**src/rtl/hazard_ctrl.sv**
```systemverilog
// Pipeline hazard controller: load-use stall plus multi-cycle squash after jumps and taken branches.
// Optional HAZ_STATS_EN adds saturating StallCount/FlushCount statistics ports.
module hazard_ctrl #(
  parameter int FLUSH_CYCLES = 2,
  parameter int CNT_W        = 16
) (
  input  logic        Clk,
  input  logic        Reset,
  input  logic [31:0] ID_Instr,
  input  logic        EX_MemRead,
  input  logic [4:0]  EX_Rt,
  input  logic        EX_BranchTaken,
  output logic        PCWrite,
  output logic        IFIDWrite,
  output logic        IFIDFlush,
  output logic        IDEXFlush,
  output logic        Busy
`ifdef HAZ_STATS_EN
  ,
  output logic [CNT_W-1:0] StallCount,
  output logic [CNT_W-1:0] FlushCount
`endif
);

  localparam int CW = $clog2(FLUSH_CYCLES) + 1;
  localparam logic [CW-1:0] RELOAD = CW'(FLUSH_CYCLES - 1);

  typedef enum logic {RUN, FLUSH} stateT;

  stateT         state, nextState;
  logic [CW-1:0] cnt, nextCnt;

  logic [5:0] op, fn;
  logic [4:0] rs, rt;
  logic       jump, usesRt, loadUse;
  logic       unusedImm;

  assign op        = ID_Instr[31:26];
  assign rs        = ID_Instr[25:21];
  assign rt        = ID_Instr[20:16];
  assign fn        = ID_Instr[5:0];
  assign unusedImm = ^ID_Instr[15:6];

  assign jump    = (op == 6'b000010) || (op == 6'b000011) ||
                   ((op == 6'b000000) && (fn == 6'b001000));
  assign usesRt  = (op == 6'b000000) || (op == 6'b000100) || (op == 6'b000101) ||
                   (op == 6'b101000) || (op == 6'b101001) || (op == 6'b101011);
  assign loadUse = EX_MemRead && (EX_Rt != 5'd0) &&
                   ((EX_Rt == rs) || (usesRt && (EX_Rt == rt)));

  always_ff @(posedge Clk) begin
    if (Reset) begin
      state <= RUN;
      cnt   <= '0;
    end else begin
      state <= nextState;
      cnt   <= nextCnt;
    end
  end

  // A load-use stall outranks a jump, so jr waits for its operand before redirecting.
  always_comb begin
    nextState = state;
    nextCnt   = cnt;
    case (state)
      RUN: begin
        if ((EX_BranchTaken || (!loadUse && jump)) && (FLUSH_CYCLES > 1)) begin
          nextState = FLUSH;
          nextCnt   = RELOAD;
        end
      end
      FLUSH: begin
        if (EX_BranchTaken) begin
          nextCnt = RELOAD;
        end else if (cnt == CW'(1)) begin
          nextState = RUN;
          nextCnt   = '0;
        end else begin
          nextCnt = cnt - CW'(1);
        end
      end
      default: begin
        nextState = RUN;
        nextCnt   = '0;
      end
    endcase
  end

  always_comb begin
    PCWrite   = 1'b1;
    IFIDWrite = 1'b1;
    IFIDFlush = 1'b0;
    IDEXFlush = 1'b0;
    Busy      = 1'b0;
    if (Reset) begin
      PCWrite   = 1'b0;
      IFIDWrite = 1'b0;
      IFIDFlush = 1'b1;
      IDEXFlush = 1'b1;
    end else if (state == FLUSH) begin
      IFIDFlush = 1'b1;
      IDEXFlush = EX_BranchTaken;
      Busy      = 1'b1;
    end else if (EX_BranchTaken) begin
      IFIDFlush = 1'b1;
      IDEXFlush = 1'b1;
    end else if (loadUse) begin
      PCWrite   = 1'b0;
      IFIDWrite = 1'b0;
      IDEXFlush = 1'b1;
    end else if (jump) begin
      IFIDFlush = 1'b1;
    end
  end

`ifdef HAZ_STATS_EN
  logic stallNow;
  assign stallNow = (state == RUN) && !EX_BranchTaken && loadUse;

  // Counters saturate rather than wrap so long runs never report a misleadingly small value.
  always_ff @(posedge Clk) begin
    if (Reset) begin
      StallCount <= '0;
      FlushCount <= '0;
    end else begin
      if (stallNow && (StallCount != '1)) StallCount <= StallCount + CNT_W'(1);
      if (IFIDFlush && (FlushCount != '1)) FlushCount <= FlushCount + CNT_W'(1);
    end
  end
`endif

endmodule
```
**config.mk**
```make
export PLATFORM = ihp-sg13g2
export DESIGN_NAME = hazard_ctrl
export DESIGN_NICKNAME = d
export VERILOG_FILES = /design/src/rtl/hazard_ctrl.sv
export SDC_FILE = /design/constraint.sdc
export NUM_CORES = 1
export LEC_CHECK = 0
export BUFFER_PORTS_ARGS = -buffer_cell sg13g2_buf_2
export CORE_AREA = 20 20 83 86
export CTS_BUF_LIST = sg13g2_buf_2
export CTS_CLUSTER_DIAMETER = 60
export CTS_CLUSTER_SIZE = 5
export DETAILED_ROUTE_END_ITERATION = 8
export DIE_AREA = 0 0 103 106
export SYNTH_ARGS = -nofsm -noshare
export SYNTH_HDL_FRONTEND = slang
export SYNTH_SLANG_ARGS = --single-unit
```
**constraint.sdc**
```tcl
create_clock -name Clk -period 0.8 [get_ports Clk]
set_input_delay 0.12 -clock Clk [delete_from_list [all_inputs] [get_ports Clk]]
set_output_delay 0.12 -clock Clk [all_outputs]
set_load 0.05 [all_outputs]
```
**ihp-sg13g2_excerpts/config.mk**
```make
# Excerpt of ihp-sg13g2/config.mk
# A value set with ?= is a default, which the design's own settings replace.
export DONT_USE_CELLS += \
sg13g2_lgcp_1 \
sg13g2_sighold \
sg13g2_slgcp_1 \
sg13g2_dfrbp_2
export CORE_MARGIN ?= 17.5
export PLACE_DENSITY ?= 0.65
export MIN_ROUTING_LAYER    ?= Metal2
export MAX_ROUTING_LAYER    ?= Metal5
```
**ihp-sg13g2_excerpts/tech.lef**
```lef
# Excerpt of ihp-sg13g2/lef/sg13g2_tech.lef
LAYER Metal1
  TYPE ROUTING ;
  DIRECTION HORIZONTAL ;
  PITCH 0.42 ;
  WIDTH 0.16 ;
END Metal1
LAYER Metal2
  TYPE ROUTING ;
  DIRECTION VERTICAL ;
  PITCH 0.48 ;
  WIDTH 0.20 ;
END Metal2
LAYER Metal3
  TYPE ROUTING ;
  DIRECTION HORIZONTAL ;
  PITCH 0.42 ;
  WIDTH 0.20 ;
END Metal3
LAYER Metal4
  TYPE ROUTING ;
  DIRECTION VERTICAL ;
  PITCH 0.48 ;
  WIDTH 0.20 ;
END Metal4
LAYER Metal5
  TYPE ROUTING ;
  DIRECTION HORIZONTAL ;
  PITCH 0.42 ;
  WIDTH 0.20 ;
END Metal5
# Excerpt of ihp-sg13g2/lef/sg13g2_stdcell.lef
SITE CoreSite
  CLASS CORE ;
  SIZE 0.48 BY 3.78 ;
END CoreSite
```
**ihp-sg13g2_excerpts/setRC.tcl**
```tcl
# Excerpt of ihp-sg13g2/setRC.tcl
# kohm/um and pF/um, for estimates until the routed wires are extracted.
set_layer_rc -layer Metal2 -resistance 2.53519E-03 -capacitance 1.69121E-04
set_layer_rc -layer Metal3 -resistance 1.54329E-03 -capacitance 1.82832E-04
set_layer_rc -layer Metal4 -resistance 6.31424E-04 -capacitance 1.66454E-04
set_layer_rc -layer Metal5 -resistance 6.84051E-04 -capacitance 8.57431E-05
set_wire_rc -signal -resistance 2.07259E-03 -capacitance 1.73072E-04
set_wire_rc -clock -resistance 2.48603E-03 -capacitance 1.44812E-04
```
**ihp-sg13g2_excerpts/cells.lib**
```liberty
/* An excerpt, not the whole library; the values are those that the flow read. Cells: for some kinds
   of gate, the type with the most instances after synthesis of the first run. Some cells of the
   worst setup path after synthesis of the first run are included. Some of that path's arcs have
   their delay table, in full. The other tables are samples, cut to their first index points. Other
   cells, attributes and tables are omitted. */
/* ihp-sg13g2/lib/sg13g2_stdcell_typ_1p20V_25C.lib */
library (sg13g2_stdcell_typ_1p20V_25C) {
  delay_model : table_lookup;
  capacitive_load_unit (1,pf);
  leakage_power_unit : "1pW";
  time_unit : "1ns";
  voltage_unit : "1V";
  nom_temperature : 25;
  nom_voltage : 1.2;
  operating_conditions (sg13g2_stdcell_typ_1p20V_25C) {
    process : 1;
    temperature : 25;
    voltage : 1.2;
  }
  power_lut_template (POWER_7x7ds1) {
    variable_1 : input_transition_time;
    variable_2 : total_output_net_capacitance;
  }
  lu_table_template (TIMING_DELAY_7x7ds1) {
    variable_1 : input_net_transition;
    variable_2 : total_output_net_capacitance;
  }
  cell (sg13g2_a21oi_1) {
    area : 9.072;
    pin (Y) {
      direction : "output";
      function : "!((A1*A2)+B1)";
      timing () {
        related_pin : "A1";
        timing_sense : negative_unate;
        timing_type : combinational;
        cell_rise (TIMING_DELAY_7x7ds1) {
          index_1 ("0.0186, 0.0966, 0.174, 0.3294, 0.6408, 1.263, 2.5074");
          index_2 ("0.001, 0.0234, 0.039, 0.0648, 0.108, 0.18, 0.3");
          values ( \
            "0.0469102, 0.178703, 0.268736, 0.417645, 0.666346, 1.08112, 1.77306", \
            "0.0726478, 0.211162, 0.301619, 0.450773, 0.700058, 1.11469, 1.80719", \
            "0.0867366, 0.238452, 0.33006, 0.479457, 0.728737, 1.14493, 1.8359", \
            "0.104241, 0.286579, 0.384197, 0.536899, 0.787412, 1.20277, 1.8944", \
            "0.123357, 0.362764, 0.476565, 0.644055, 0.90416, 1.32262, 2.015", \
            "0.142695, 0.469674, 0.613915, 0.814119, 1.10644, 1.5496, 2.25152", \
            "0.167298, 0.610371, 0.806202, 1.06678, 1.42268, 1.93598, 2.69387" \
          );
        }
      }
    }
    pin (A1) {
      direction : "input";
      capacitance : 0.00301392;
    }
    pin (A2) {
      direction : "input";
      capacitance : 0.00304949;
    }
    pin (B1) {
      direction : "input";
      capacitance : 0.00287829;
    }
  }
  cell (sg13g2_nand2b_1) {
    area : 9.072;
    cell_leakage_power : 128.618;
    pin (Y) {
      direction : "output";
      function : "!(!A_N*B)";
    }
    pin (A_N) {
      direction : "input";
      capacitance : 0.00224218;
    }
    pin (B) {
      direction : "input";
      capacitance : 0.00302537;
    }
  }
  cell (sg13g2_nor2b_1) {
    area : 9.072;
    cell_leakage_power : 130.258;
    pin (Y) {
      direction : "output";
      function : "!(A+!B_N)";
    }
    pin (A) {
      direction : "input";
      capacitance : 0.00292348;
    }
    pin (B_N) {
      direction : "input";
      capacitance : 0.00226593;
    }
  }
  cell (sg13g2_nor4_2) {
    area : 21.7728;
    pin (Y) {
      direction : "output";
      function : "!(A+B+C+D)";
      timing () {
        related_pin : "A";
        timing_sense : negative_unate;
        timing_type : combinational;
        cell_rise (TIMING_DELAY_7x7ds1) {
          index_1 ("0.0186, 0.0966, 0.174, 0.3294, 0.6408, 1.263, 2.5074");
          index_2 ("0.001, 0.0468, 0.078, 0.1296, 0.216, 0.36, 0.6");
          values ( \
            "0.111204, 0.386114, 0.570494, 0.875226, 1.38517, 2.23498, 3.65122", \
            "0.13666, 0.41212, 0.597162, 0.9026, 1.41326, 2.26325, 3.67965", \
            "0.153314, 0.431654, 0.616906, 0.92241, 1.43355, 2.28362, 3.69974", \
            "0.175937, 0.465974, 0.651832, 0.95763, 1.47227, 2.31937, 3.73643", \
            "0.202236, 0.523651, 0.715443, 1.02435, 1.53574, 2.3867, 3.80406", \
            "0.226634, 0.61119, 0.819002, 1.14323, 1.66535, 2.51877, 3.93516", \
            "0.251214, 0.738489, 0.981652, 1.3404, 1.89618, 2.77534, 4.20275" \
          );
        }
      }
    }
    pin (A) {
      direction : "input";
      capacitance : 0.00575888;
    }
    pin (B) {
      direction : "input";
      capacitance : 0.00571716;
    }
    pin (C) {
      direction : "input";
      capacitance : 0.00567206;
    }
    pin (D) {
      direction : "input";
      capacitance : 0.00553397;
    }
  }
  cell (sg13g2_o21ai_1) {
    area : 9.072;
    cell_leakage_power : 126.64;
    pin (Y) {
      direction : "output";
      function : "!((A1+A2)*B1)";
    }
    pin (A1) {
      direction : "input";
      capacitance : 0.00337155;
    }
    pin (A2) {
      direction : "input";
      capacitance : 0.0033406;
    }
    pin (B1) {
      direction : "input";
      capacitance : 0.00320963;
    }
  }
  cell (sg13g2_xor2_1) {
    area : 14.5152;
    cell_leakage_power : 184.817;
    pin (X) {
      direction : "output";
      function : "(A^B)";
      internal_power () {
        related_pin : "B";
        rise_power (POWER_7x7ds1) {
          index_1 ("0.0186, 0.0966, 0.174");
          index_2 ("0.001, 0.0234, 0.039");
          values ( \
            "0.00742155, 0.00698425, 0.00675817", \
            "0.00669373, 0.00663575, 0.00648968", \
            "0.00653117, 0.00655329, 0.00644609" \
          );
        }
      }
    }
    pin (A) {
      direction : "input";
      capacitance : 0.00574527;
    }
    pin (B) {
      direction : "input";
      capacitance : 0.00513561;
    }
  }
}
```
# Cells and area after synthesis of the first run, for the excerpt's cell types
[synth_cells_by_type]
columns = ["cell_type", "count", "total_area_um2"]
rows = [
  ["xor2_1", 11, 159.7],
  ["o21ai_1", 6, 54.4],
  ["nor2b_1", 5, 45.4],
  ["nand2b_1", 4, 36.3],
  ["nor4_2", 3, 65.3],
  ["a21oi_1", 3, 27.2],
  ["other types (17)", 29, 406.4],
  ["total", 61, 794.7],
]

# Cell delays on the worst setup path before layout of the first run
# Ideal clock, no wire load.
[synth_launch]
kind = "input-to-output"
input_arrival_ns = 0.1200
[synth_path_arcs]
columns = ["cell_type", "arc", "edges", "in_slew_ns", "fanout", "output_load_pF", "cell_delay_ns"]
rows = [
  ["nor4_2", "A -> Y", "fall -> rise", 0.0000, 2, 0.0060, 0.1348],
  ["a21o_1", "A2 -> X", "rise -> rise", 0.1116, 2, 0.0087, 0.1470],
  ["nor4_2", "A -> Y", "rise -> fall", 0.0512, 3, 0.0087, 0.0523],
  ["a21o_1", "A2 -> X", "fall -> fall", 0.0416, 3, 0.0096, 0.1346],
  ["a21oi_1", "A1 -> Y", "fall -> rise", 0.0467, 2, 0.0523, 0.3574],
  ["buf_1", "A -> X", "rise -> rise", 0.4513, 1, 0.0500, 0.2947],
]
[synth_path_end]
arrival_ns = 1.2408
t_required_ns = 0.6800
path_slack_ns = -0.5608

==> reports/qor.csv, run 1 <==
metric;value;unit
DRT Wirelength;2.77;mm
input/output buffers;35;
Hold Fails Final Rpt;0;
Metal3 Usage GRT;0.0569;
status;finished, violations left;
Slew Limit Fails;0;
GRT Max-Usage Layer;Metal2;
max-fanout violation count;0;
switching power total;0.000170;W
vias;605;
Metal4 Use GR;0;
Top Ports;46;
Core Region;0.00377;mm2
Nets;161;
Worst Setup SP;ID_Instr[24];
max-cap viol count;0;
Worst Setup End Kind;output port;
Layout Skew;0.000793;ns
DR pass1 iterations;4;
WHS;0.233;ns
Tot Pwr;0.000613;W
area share of the largest cell type after synthesis;0.201;
worst r2r path cells;4;
initial antenna violation count;0;
TritonCTS clock tree;built;
die area;0.0109;mm2
internal power;0.000442;W
Slew headroom;0.927;
worst setup margin;-0.299;ns
WP data arrival;0.98;ns
Max Fclk;910;MHz
number of H-tree levels;1;
RD Place Congestion;0.578;
Starting DRT DRC Count;36;
Seq/Total Area, Yosys;0.185;
Crit Path Max Fanout;2;
Synth cell types;23;
Req. time, crit path;0.68;ns
clk sinks;3;
hold_buf cts;0;
vias in the first global route;650;
Core Util, Final;0.401;
Cell Rows;16;
clock network power share;0.216;
RSZ-0062 raised after global routing;true;
synthesized area per cell;13.0;um2
leak pwr;150;nW
commonest non-fill, non-tap cell in the layout;buf_2;
post-route ant nets;0;
DP HPWL;2.22;mm
Synth area leaders;xor2_1 20%, dfrbpq_1 18%, nor4_2 8.2%, o21ai_1 6.8%, nor2b_1 5.7%;
startpoint types;primary input;
share of cells above drive strength 1;0.412;
DRC;0;
Max Root-Sink Buffers;2;
Least-Margin Pin Slew;0.184;ns
DR vias/cell;5.08;
Max VDD drop;0.00433;V
Worst-path clk slew;0.03;ns
Cell Pwr Density;405;mW/mm2
WL/cell;23.3;um
worst-skew pair later-pin latency;0.14;ns
Hold Crit Depth;3;
switch share;0.278;
global route total overflow;0;
worst min-delay path startpoint;EX_BranchTaken;
CTS root buf;buf_2;
pin count of the biggest net entering global routing;9;
Worst Hold Class;in2reg;
die width;103;um
cells after synthesis;61;
most frequent cells in the layout;28 x buf_2, 17 x buf_1, 11 x xor2_1;
CTS Buf Count;3;
final worst path period need;1.10;ns
fin crit share;1.37;
Synth-to-Final Area Change;90.6;%
synthesis-stage register bit count;3;
kind of critical path;in2out;
violated checks;negative setup slack;
Setup-failing EPs final;7;
chip height;106;um
Combinational Power Share;0.414;
total number of yosys warnings;1;
n_diodes;0;
area leader, netlist;xor2_1;
Metal2 Track Usage GR;0.0952;
sequential share of power;0.371;
cell area after synthesis;795;um2
global-route wire length before repair;4.10;mm
tap cells;0;
FF-to-FF Start;cnt[0]$_SDFFE_PP0P_;
initial core utilization;0.211;
gr usage total;0.0366;
==> sequential cells by signal, indices dropped and copies added (netlist names) <==
register  count
cnt           2
state         1
==> power by group through the flow <==
stage	Clock, W	Combinational [W]	Sequential [W]
floorplan	0	0.000107	0.000225
global placement	0	0.000194	0.000227
detailed placement	0	0.000198	0.000227
CTS	0.000139	0.000242	0.000227
global route	0.000156	0.000272	0.000228
finish	0.000132	0.000254	0.000227
==> metal layers <==
layer,vias to the layer above,share of wire,wire (um)
Metal5,-,0.0014,4
Metal2,264,0.58,1610
Metal3,10,0.41,1130
Metal1,329,-,-
Metal4,2,0.0079,22
==> critical path, stage by stage <==
cell and delay (ns):
buf_2 0.06, xor2_1 0.10, nor3_2 0.11, buf_1 0.08, nor2b_1 0.09, a221oi_1 0.11
or4_1 0.20, buf_8 0.10
==> timing repair <==
item	CTS	global route
pin swaps	11	8
cloned	0	0
endpoints found under the setup margin	8	8
setup buffers	4	3
gates resized for setup	16	7
==> per-stage QoR <==
stage,TNS [ns],std cells,setup slack (ns),cell area [um2]
after floorplan,-0.932,63,-0.294,831
after global placement,-2.04,111,-0.333,1230
after detailed placement,-2.13,111,-0.346,1230
after CTS,-1.57,117,-0.308,1450
after global routing,-2.05,119,-0.362,1520
final,-1.62,119,-0.299,1520
==> path summary, 6_finish.rpt <==
kind	end	slack [ns]
max	IFIDFlush	-0.30
min	cnt[0]$_SDFFE_PP0P_	0.23
max reg2reg	state$_SDFF_PP0_	0.08
min reg2reg	cnt[1]$_SDFFE_PP0P_	0.34
==> cell families (layout without fill, tap and decap cells) <==
logic type | Yosys count | in the layout | share of synthesized area
other | 1 | 3 | 0.00913
AOI/OAI and AO/OA | 14 | 14 | 0.183
and+or+nand+nor | 27 | 27 | 0.374
DFF | 3 | 3 | 0.185
buffers and inverters | 4 | 60 | 0.0297
xor gates and xnor gates | 12 | 12 | 0.219
==> synth_stat cells <==
library cell	n
a21o_1	3
a21oi_1	3
a221oi_1	1
a22oi_1	1
and4_1	1
buf_1	1
dfrbpq_1	3
inv_1	3
nand2_1	2
nand2b_1	4
nand3_1	1
nand3b_1	1
nor2_1	4
nor2b_1	5
nor3_1	1
nor4_1	2
nor4_2	3
o21ai_1	6
or3_1	2
or4_1	1
tiehi	1
xnor2_1	1
xor2_1	11
==> area by class of cell <==
type / count / area, um2
sequential: 3 / 149
multi-input combinational: 53 / 660
clock inverter: 1 / 5.44
fill: 254 / 2260
timing repair buffer: 53 / 635
inverter: 3 / 16.3
clock buffer: 3 / 27.2
tie: 3 / 21.8
(Power assumes the default switching activity.)
==> run 2: changes to the inputs <==
ABC_CLOCK_PERIOD_IN_PS = 800   (was unset)
SETUP_SLACK_MARGIN = 0.15   (was unset)
==> reports/qor.csv, run 2 (synthesized netlist as in run 1, its figures left out) <==
metric;value;unit
share of cells above drive strength 1;0.420;
Worst-path clk slew;0.04;ns
Starting DRT DRC Count;51;
Slew Limit Fails;0;
commonest non-fill, non-tap cell in the layout;buf_2;
Placed Cells incl. Taps;109;
critical path's slowest cell;or4_1;
CTS Buf Count;3;
worst setup margin;-0.318;ns
violated checks;negative setup slack;
DRT Wirelength;2.70;mm
Top Ports;46;
die area;0.0109;mm2
Max Root-Sink Buffers;2;
gr usage total;0.0367;
vias;606;
Nets;161;
Layout Skew;0.00828;ns
CP Buf/Inv Count;2;
initial core utilization;0.211;
status;finished, violations left;
WP data arrival;1.00;ns
Max VDD drop;0.000835;V
Slew headroom;0.925;
tap cells;0;
Worst Setup End Kind;output port;
worst-skew pair later-pin latency;0.14;ns
Max Fclk;895;MHz
most frequent cells in the layout;32 x buf_2, 15 x buf_1, 11 x xor2_1;
TritonCTS clock tree;built;
RD Place Congestion;0.560;
number of H-tree levels;1;
Synth-to-Final Area Change;87.2;%
reg-to-reg endpoint;state$_SDFF_PP0_;
initial antenna violation count;0;
top flop regs;cnt (2), state (1);
leak pwr;151;nW
final worst path period need;1.12;ns
max-fanout violation count;0;
startpoint types;primary input;
CTS root buf;buf_2;
CP peak stage delay;0.21;ns
DRC;0;
worst r2r path cells;5;
die width;103;um
Least-Margin Pin Slew;0.188;ns
hold_buf cts;0;
Cell Rows;16;
Cell Pwr Density;409;mW/mm2
Crit Path Max Fanout;3;
Top delay family on crit path;simple AND/OR/NAND/NOR gates;
crit-path cells;buf_2, xor2_1, a21o_1, nor4_2, a221oi_1, or4_1, buf_4;
final cell count without fillers;119;
FF-to-FF setup slack;0;ns
chip height;106;um
Reg with most FFs;cnt;
DR vias/cell;5.09;
Critical Path Stages;7;
kind of critical path;in2out;
Hold Crit Depth;3;
clk sinks;3;
Worst Setup SP;EX_Rt[0];
Core Region;0.00377;mm2
fin crit share;1.40;
Largest register FFs;2;
DP HPWL;2.27;mm
Core Util, Final;0.394;
pin count of the biggest net entering global routing;8;
input/output buffers;35;
FF-to-FF Start;state$_SDFF_PP0_;
DR pass1 iterations;4;
fillers;258;
Setup-failing EPs final;7;
global route total overflow;0;
Hold Fails Final Rpt;0;
Worst Hold Class;in2reg;
n_diodes;0;
max-cap viol count;0;
Req. time, crit path;0.68;ns
vias in the first global route;634;
post-route ant nets;0;
RSZ-0062 raised after global routing;true;
global-route wire length before repair;4.22;mm
worst setup path end;IFIDFlush;
WL/cell;22.7;um
-- run 2: worst reg2reg max path, stage by stage (launching register included) --
cell	delay, ns
dfrbpq_2	0.20
buf_1	0.09
nor2b_1	0.08
a21oi_1	0.10
nand2b_1	0.08
o21ai_1	0.11
-- run 2: layout make-up --
class / count / area (um2) / share of cell area
timing repair buffer: 53 / 622 / 0.418
inverter: 3 / 16.3 / 0.0110
tie: 3 / 21.8 / 0.0146
sequential: 3 / 149 / 0.100
multi-input combinational: 53 / 646 / 0.434
clock inverter: 1 / 5.44 / 0.00366
clock buffer: 3 / 27.2 / 0.0183
-- run 2: power breakdown --
part           internal [W]  switching [W]  total (W)
registers          0.000217     0.00000825   0.000225
clock network     0.0000769      0.0000521   0.000129
logic              0.000148       0.000107   0.000254
total              0.000442       0.000167   0.000609
-- run 2: repair_timing --
action                                  CTS  global route
endpoints found under the setup margin    8             8
pin swaps                                 3             7
setup buffers                             2             4
resized for setup                        16             4
-- run 2: metrics by stage --
step	instance area (um2)	setup TNS [ns]	hold WS [ns]	total power (W)	setup WS [ns]
after global routing	1490	-2.01	0.261	0.000642	-0.386
after global placement	1230	-2.09	0.327	0.000420	-0.354
final	1490	-1.54	0.237	0.000609	-0.318
after detailed placement	1230	-2.24	0.335	0.000428	-0.376
after floorplan	846	-0.926	0.246	0.000334	-0.293
after CTS	1450	-1.62	0.234	0.000606	-0.337
-- run 2: routing by layer --
metal   part of all wire  track usage  up-vias  routed length [um]
Metal1                 -            -      331                   -
Metal3              0.42       0.0533        8                1140
Metal2              0.57        0.101      267                1530
Metal5                 0            0        -                   0
Metal4            0.0096            0        0                  26
-- run 2: worst min path at each step --
stage                        startpoint                  end  slack (ns)
finish                   EX_BranchTaken  cnt[0]$_SDFFE_PP0P_        0.24
global route             EX_BranchTaken  cnt[0]$_SDFFE_PP0P_        0.26
CTS                      EX_BranchTaken  cnt[0]$_SDFFE_PP0P_        0.23
detailed placement  cnt[1]$_SDFFE_PP0P_  cnt[1]$_SDFFE_PP0P_        0.33
global placement    cnt[1]$_SDFFE_PP0P_  cnt[1]$_SDFFE_PP0P_        0.33
floorplan                         Reset  cnt[0]$_SDFFE_PP0P_        0.25
==> run 3: changes to the inputs <==
CORE_AREA = 18 18 81 84   (was 20 20 83 86)
DIE_AREA = 0 0 99 102   (was 0 0 103 106)
PLACE_DENSITY_LB_ADDON = 0.15   (was unset)
==> reports/qor.csv, run 3 (synthesized netlist as in run 1, its figures left out) <==
metric;value;unit
Worst-path clk slew;0.03;ns
Reg with most FFs;cnt;
DR pass1 iterations;2;
pre-CTS WS;-0.364;ns
FF-to-FF Start;cnt[0]$_SDFFE_PP0P_;
Req. time, crit path;0.68;ns
worst r2r path cells;4;
Max VDD drop;0.00118;V
CTS root buf;buf_2;
Synth-to-Final Area Change;96.6;%
top flop regs;cnt (2), state (1);
Starting DRT DRC Count;25;
Top Ports;46;
worst min-delay path startpoint;EX_BranchTaken;
initial antenna violation count;0;
gr usage total;0.0365;
fillers;276;
leak pwr;163;nW
share of cells above drive strength 1;0.449;
worst setup margin;-0.297;ns
max-cap viol count;0;
Slew headroom;0.926;
Metal3 Usage GRT;0.0528;
Layout Skew;0.00198;ns
clk sinks;3;
Cell Pwr Density;399;mW/mm2
startpoint types;primary input;
FF-to-FF setup slack;0.12;ns
Metal2 Track Usage GR;0.0978;
WL/cell;21.8;um
DP HPWL;2.11;mm
Max Root-Sink Buffers;2;
CTS Buf Count;3;
Metal4 Use GR;0;
Hold Fails Final Rpt;0;
GRT Max-Usage Layer;Metal2;
commonest non-fill, non-tap cell in the layout;buf_2;
Largest register FFs;2;
chip height;102;um
DRC;0;
input/output buffers;35;
DRT Wirelength;2.57;mm
Combinational Power Share;0.434;
Setup-failing EPs final;6;
final worst path period need;1.10;ns
post-route ant nets;0;
status;finished, violations left;
vias in the first global route;612;
fin crit share;1.37;
Worst Hold Class;in2reg;
clock network power share;0.203;
max-fanout violation count;0;
placed inst area;0.00123;mm2
vias;553;
Slew Limit Fails;0;
worst-skew pair later-pin latency;0.14;ns
Cell Rows;17;
Core Region;0.00401;mm2
Max Fclk;911;MHz
switch share;0.264;
Nets;160;
reg-to-reg endpoint;state$_SDFF_PP0_;
Worst Setup End Kind;output port;
sequential share of power;0.363;
internal power;0.000458;W
tap cells;0;
global route total overflow;0;
number of H-tree levels;1;
DR vias/cell;4.69;
switching power total;0.000165;W
violated checks;negative setup slack;
area of the multi-input gates;650;um2
Placed Cells incl. Taps;109;
Crit Path Max Fanout;2;
pin count of the biggest net entering global routing;9;
final cell count without fillers;118;
kind of critical path;in2out;
initial core utilization;0.198;
Least-Margin Pin Slew;0.184;ns
RSZ-0062 raised after global routing;true;
Hold Crit Depth;3;
final instance area;0.00156;mm2
TritonCTS clock tree;built;
n_diodes;0;
Core Util, Final;0.390;
global-route wire length before repair;3.95;mm
die width;99;um
die area;0.0101;mm2
register area;149;um2
most frequent cells in the layout;30 x buf_2, 13 x buf_1, 11 x xor2_1;
WP data arrival;0.98;ns
RD Place Congestion;0.514;
Worst Hold End;cnt[0]$_SDFFE_PP0P_;
==> run 3: layer usage <==
metal | wire length [um] | part of all wire
Metal5 | 0 | 0
Metal4 | 7 | 0.0027
Metal3 | 1010 | 0.39
Metal2 | 1550 | 0.60
==> run 3: worst max-delay path, stage by stage <==
cell	delay, ns
buf_16	0.06
nor4_2	0.15
a21o_1	0.15
nor4_2	0.05
a221oi_1	0.18
or4_1	0.14
buf_4	0.12
==> run 3: cell type report <==
class                      count  area share
sequential                     3      0.0952
inverter                       3      0.0116
clock inverter                 1     0.00348
tie                            3      0.0139
timing repair buffer          52       0.443
multi-input combinational     53       0.416
clock buffer                   3      0.0174
==> run 3: metrics by stage <==
step | hold slack [ns] | setup TNS (ns) | power, W
floorplan | 0.246 | -0.926 | 0.000334
global placement | 0.348 | -2.06 | 0.000426
detailed placement | 0.345 | -2.06 | 0.000427
CTS | 0.232 | -1.59 | 0.000607
global route | 0.246 | -2.00 | 0.000660
finish | 0.240 | -1.41 | 0.000623
==> run 3: power groups by stage <==
stage,Clock (W),Combinational [W],Sequential (W)
detailed placement,0,0.000199,0.000228
finish,0.000127,0.000270,0.000226
floorplan,0,0.000109,0.000225
global placement,0,0.000198,0.000228
CTS,0.000130,0.000249,0.000228
global route,0.000142,0.000290,0.000227
==> run 3: how the worst max path moves through the flow <==
stage / from / slack, ns / endpoint / cells past startpoint
2_1_floorplan: EX_Rt[2] / -0.29 / PCWrite / 6
3_3_place_gp: EX_Rt[2] / -0.36 / IFIDFlush / 7
3_5_place_dp: EX_Rt[1] / -0.36 / IFIDFlush / 7
4_1_cts: EX_Rt[2] / -0.33 / IDEXFlush / 9
5_1_grt: EX_Rt[1] / -0.39 / IFIDFlush / 7
6_report: EX_Rt[1] / -0.30 / IFIDFlush / 7
==> run 3: repair_timing <==
item / CTS / global route
cloned: 0 / 0
pin swaps: 8 / 3
endpoints found under the setup margin: 8 / 8
setup buffers: 3 / 2
hold buffers: 0 / 0
resized for setup: 21 / 6
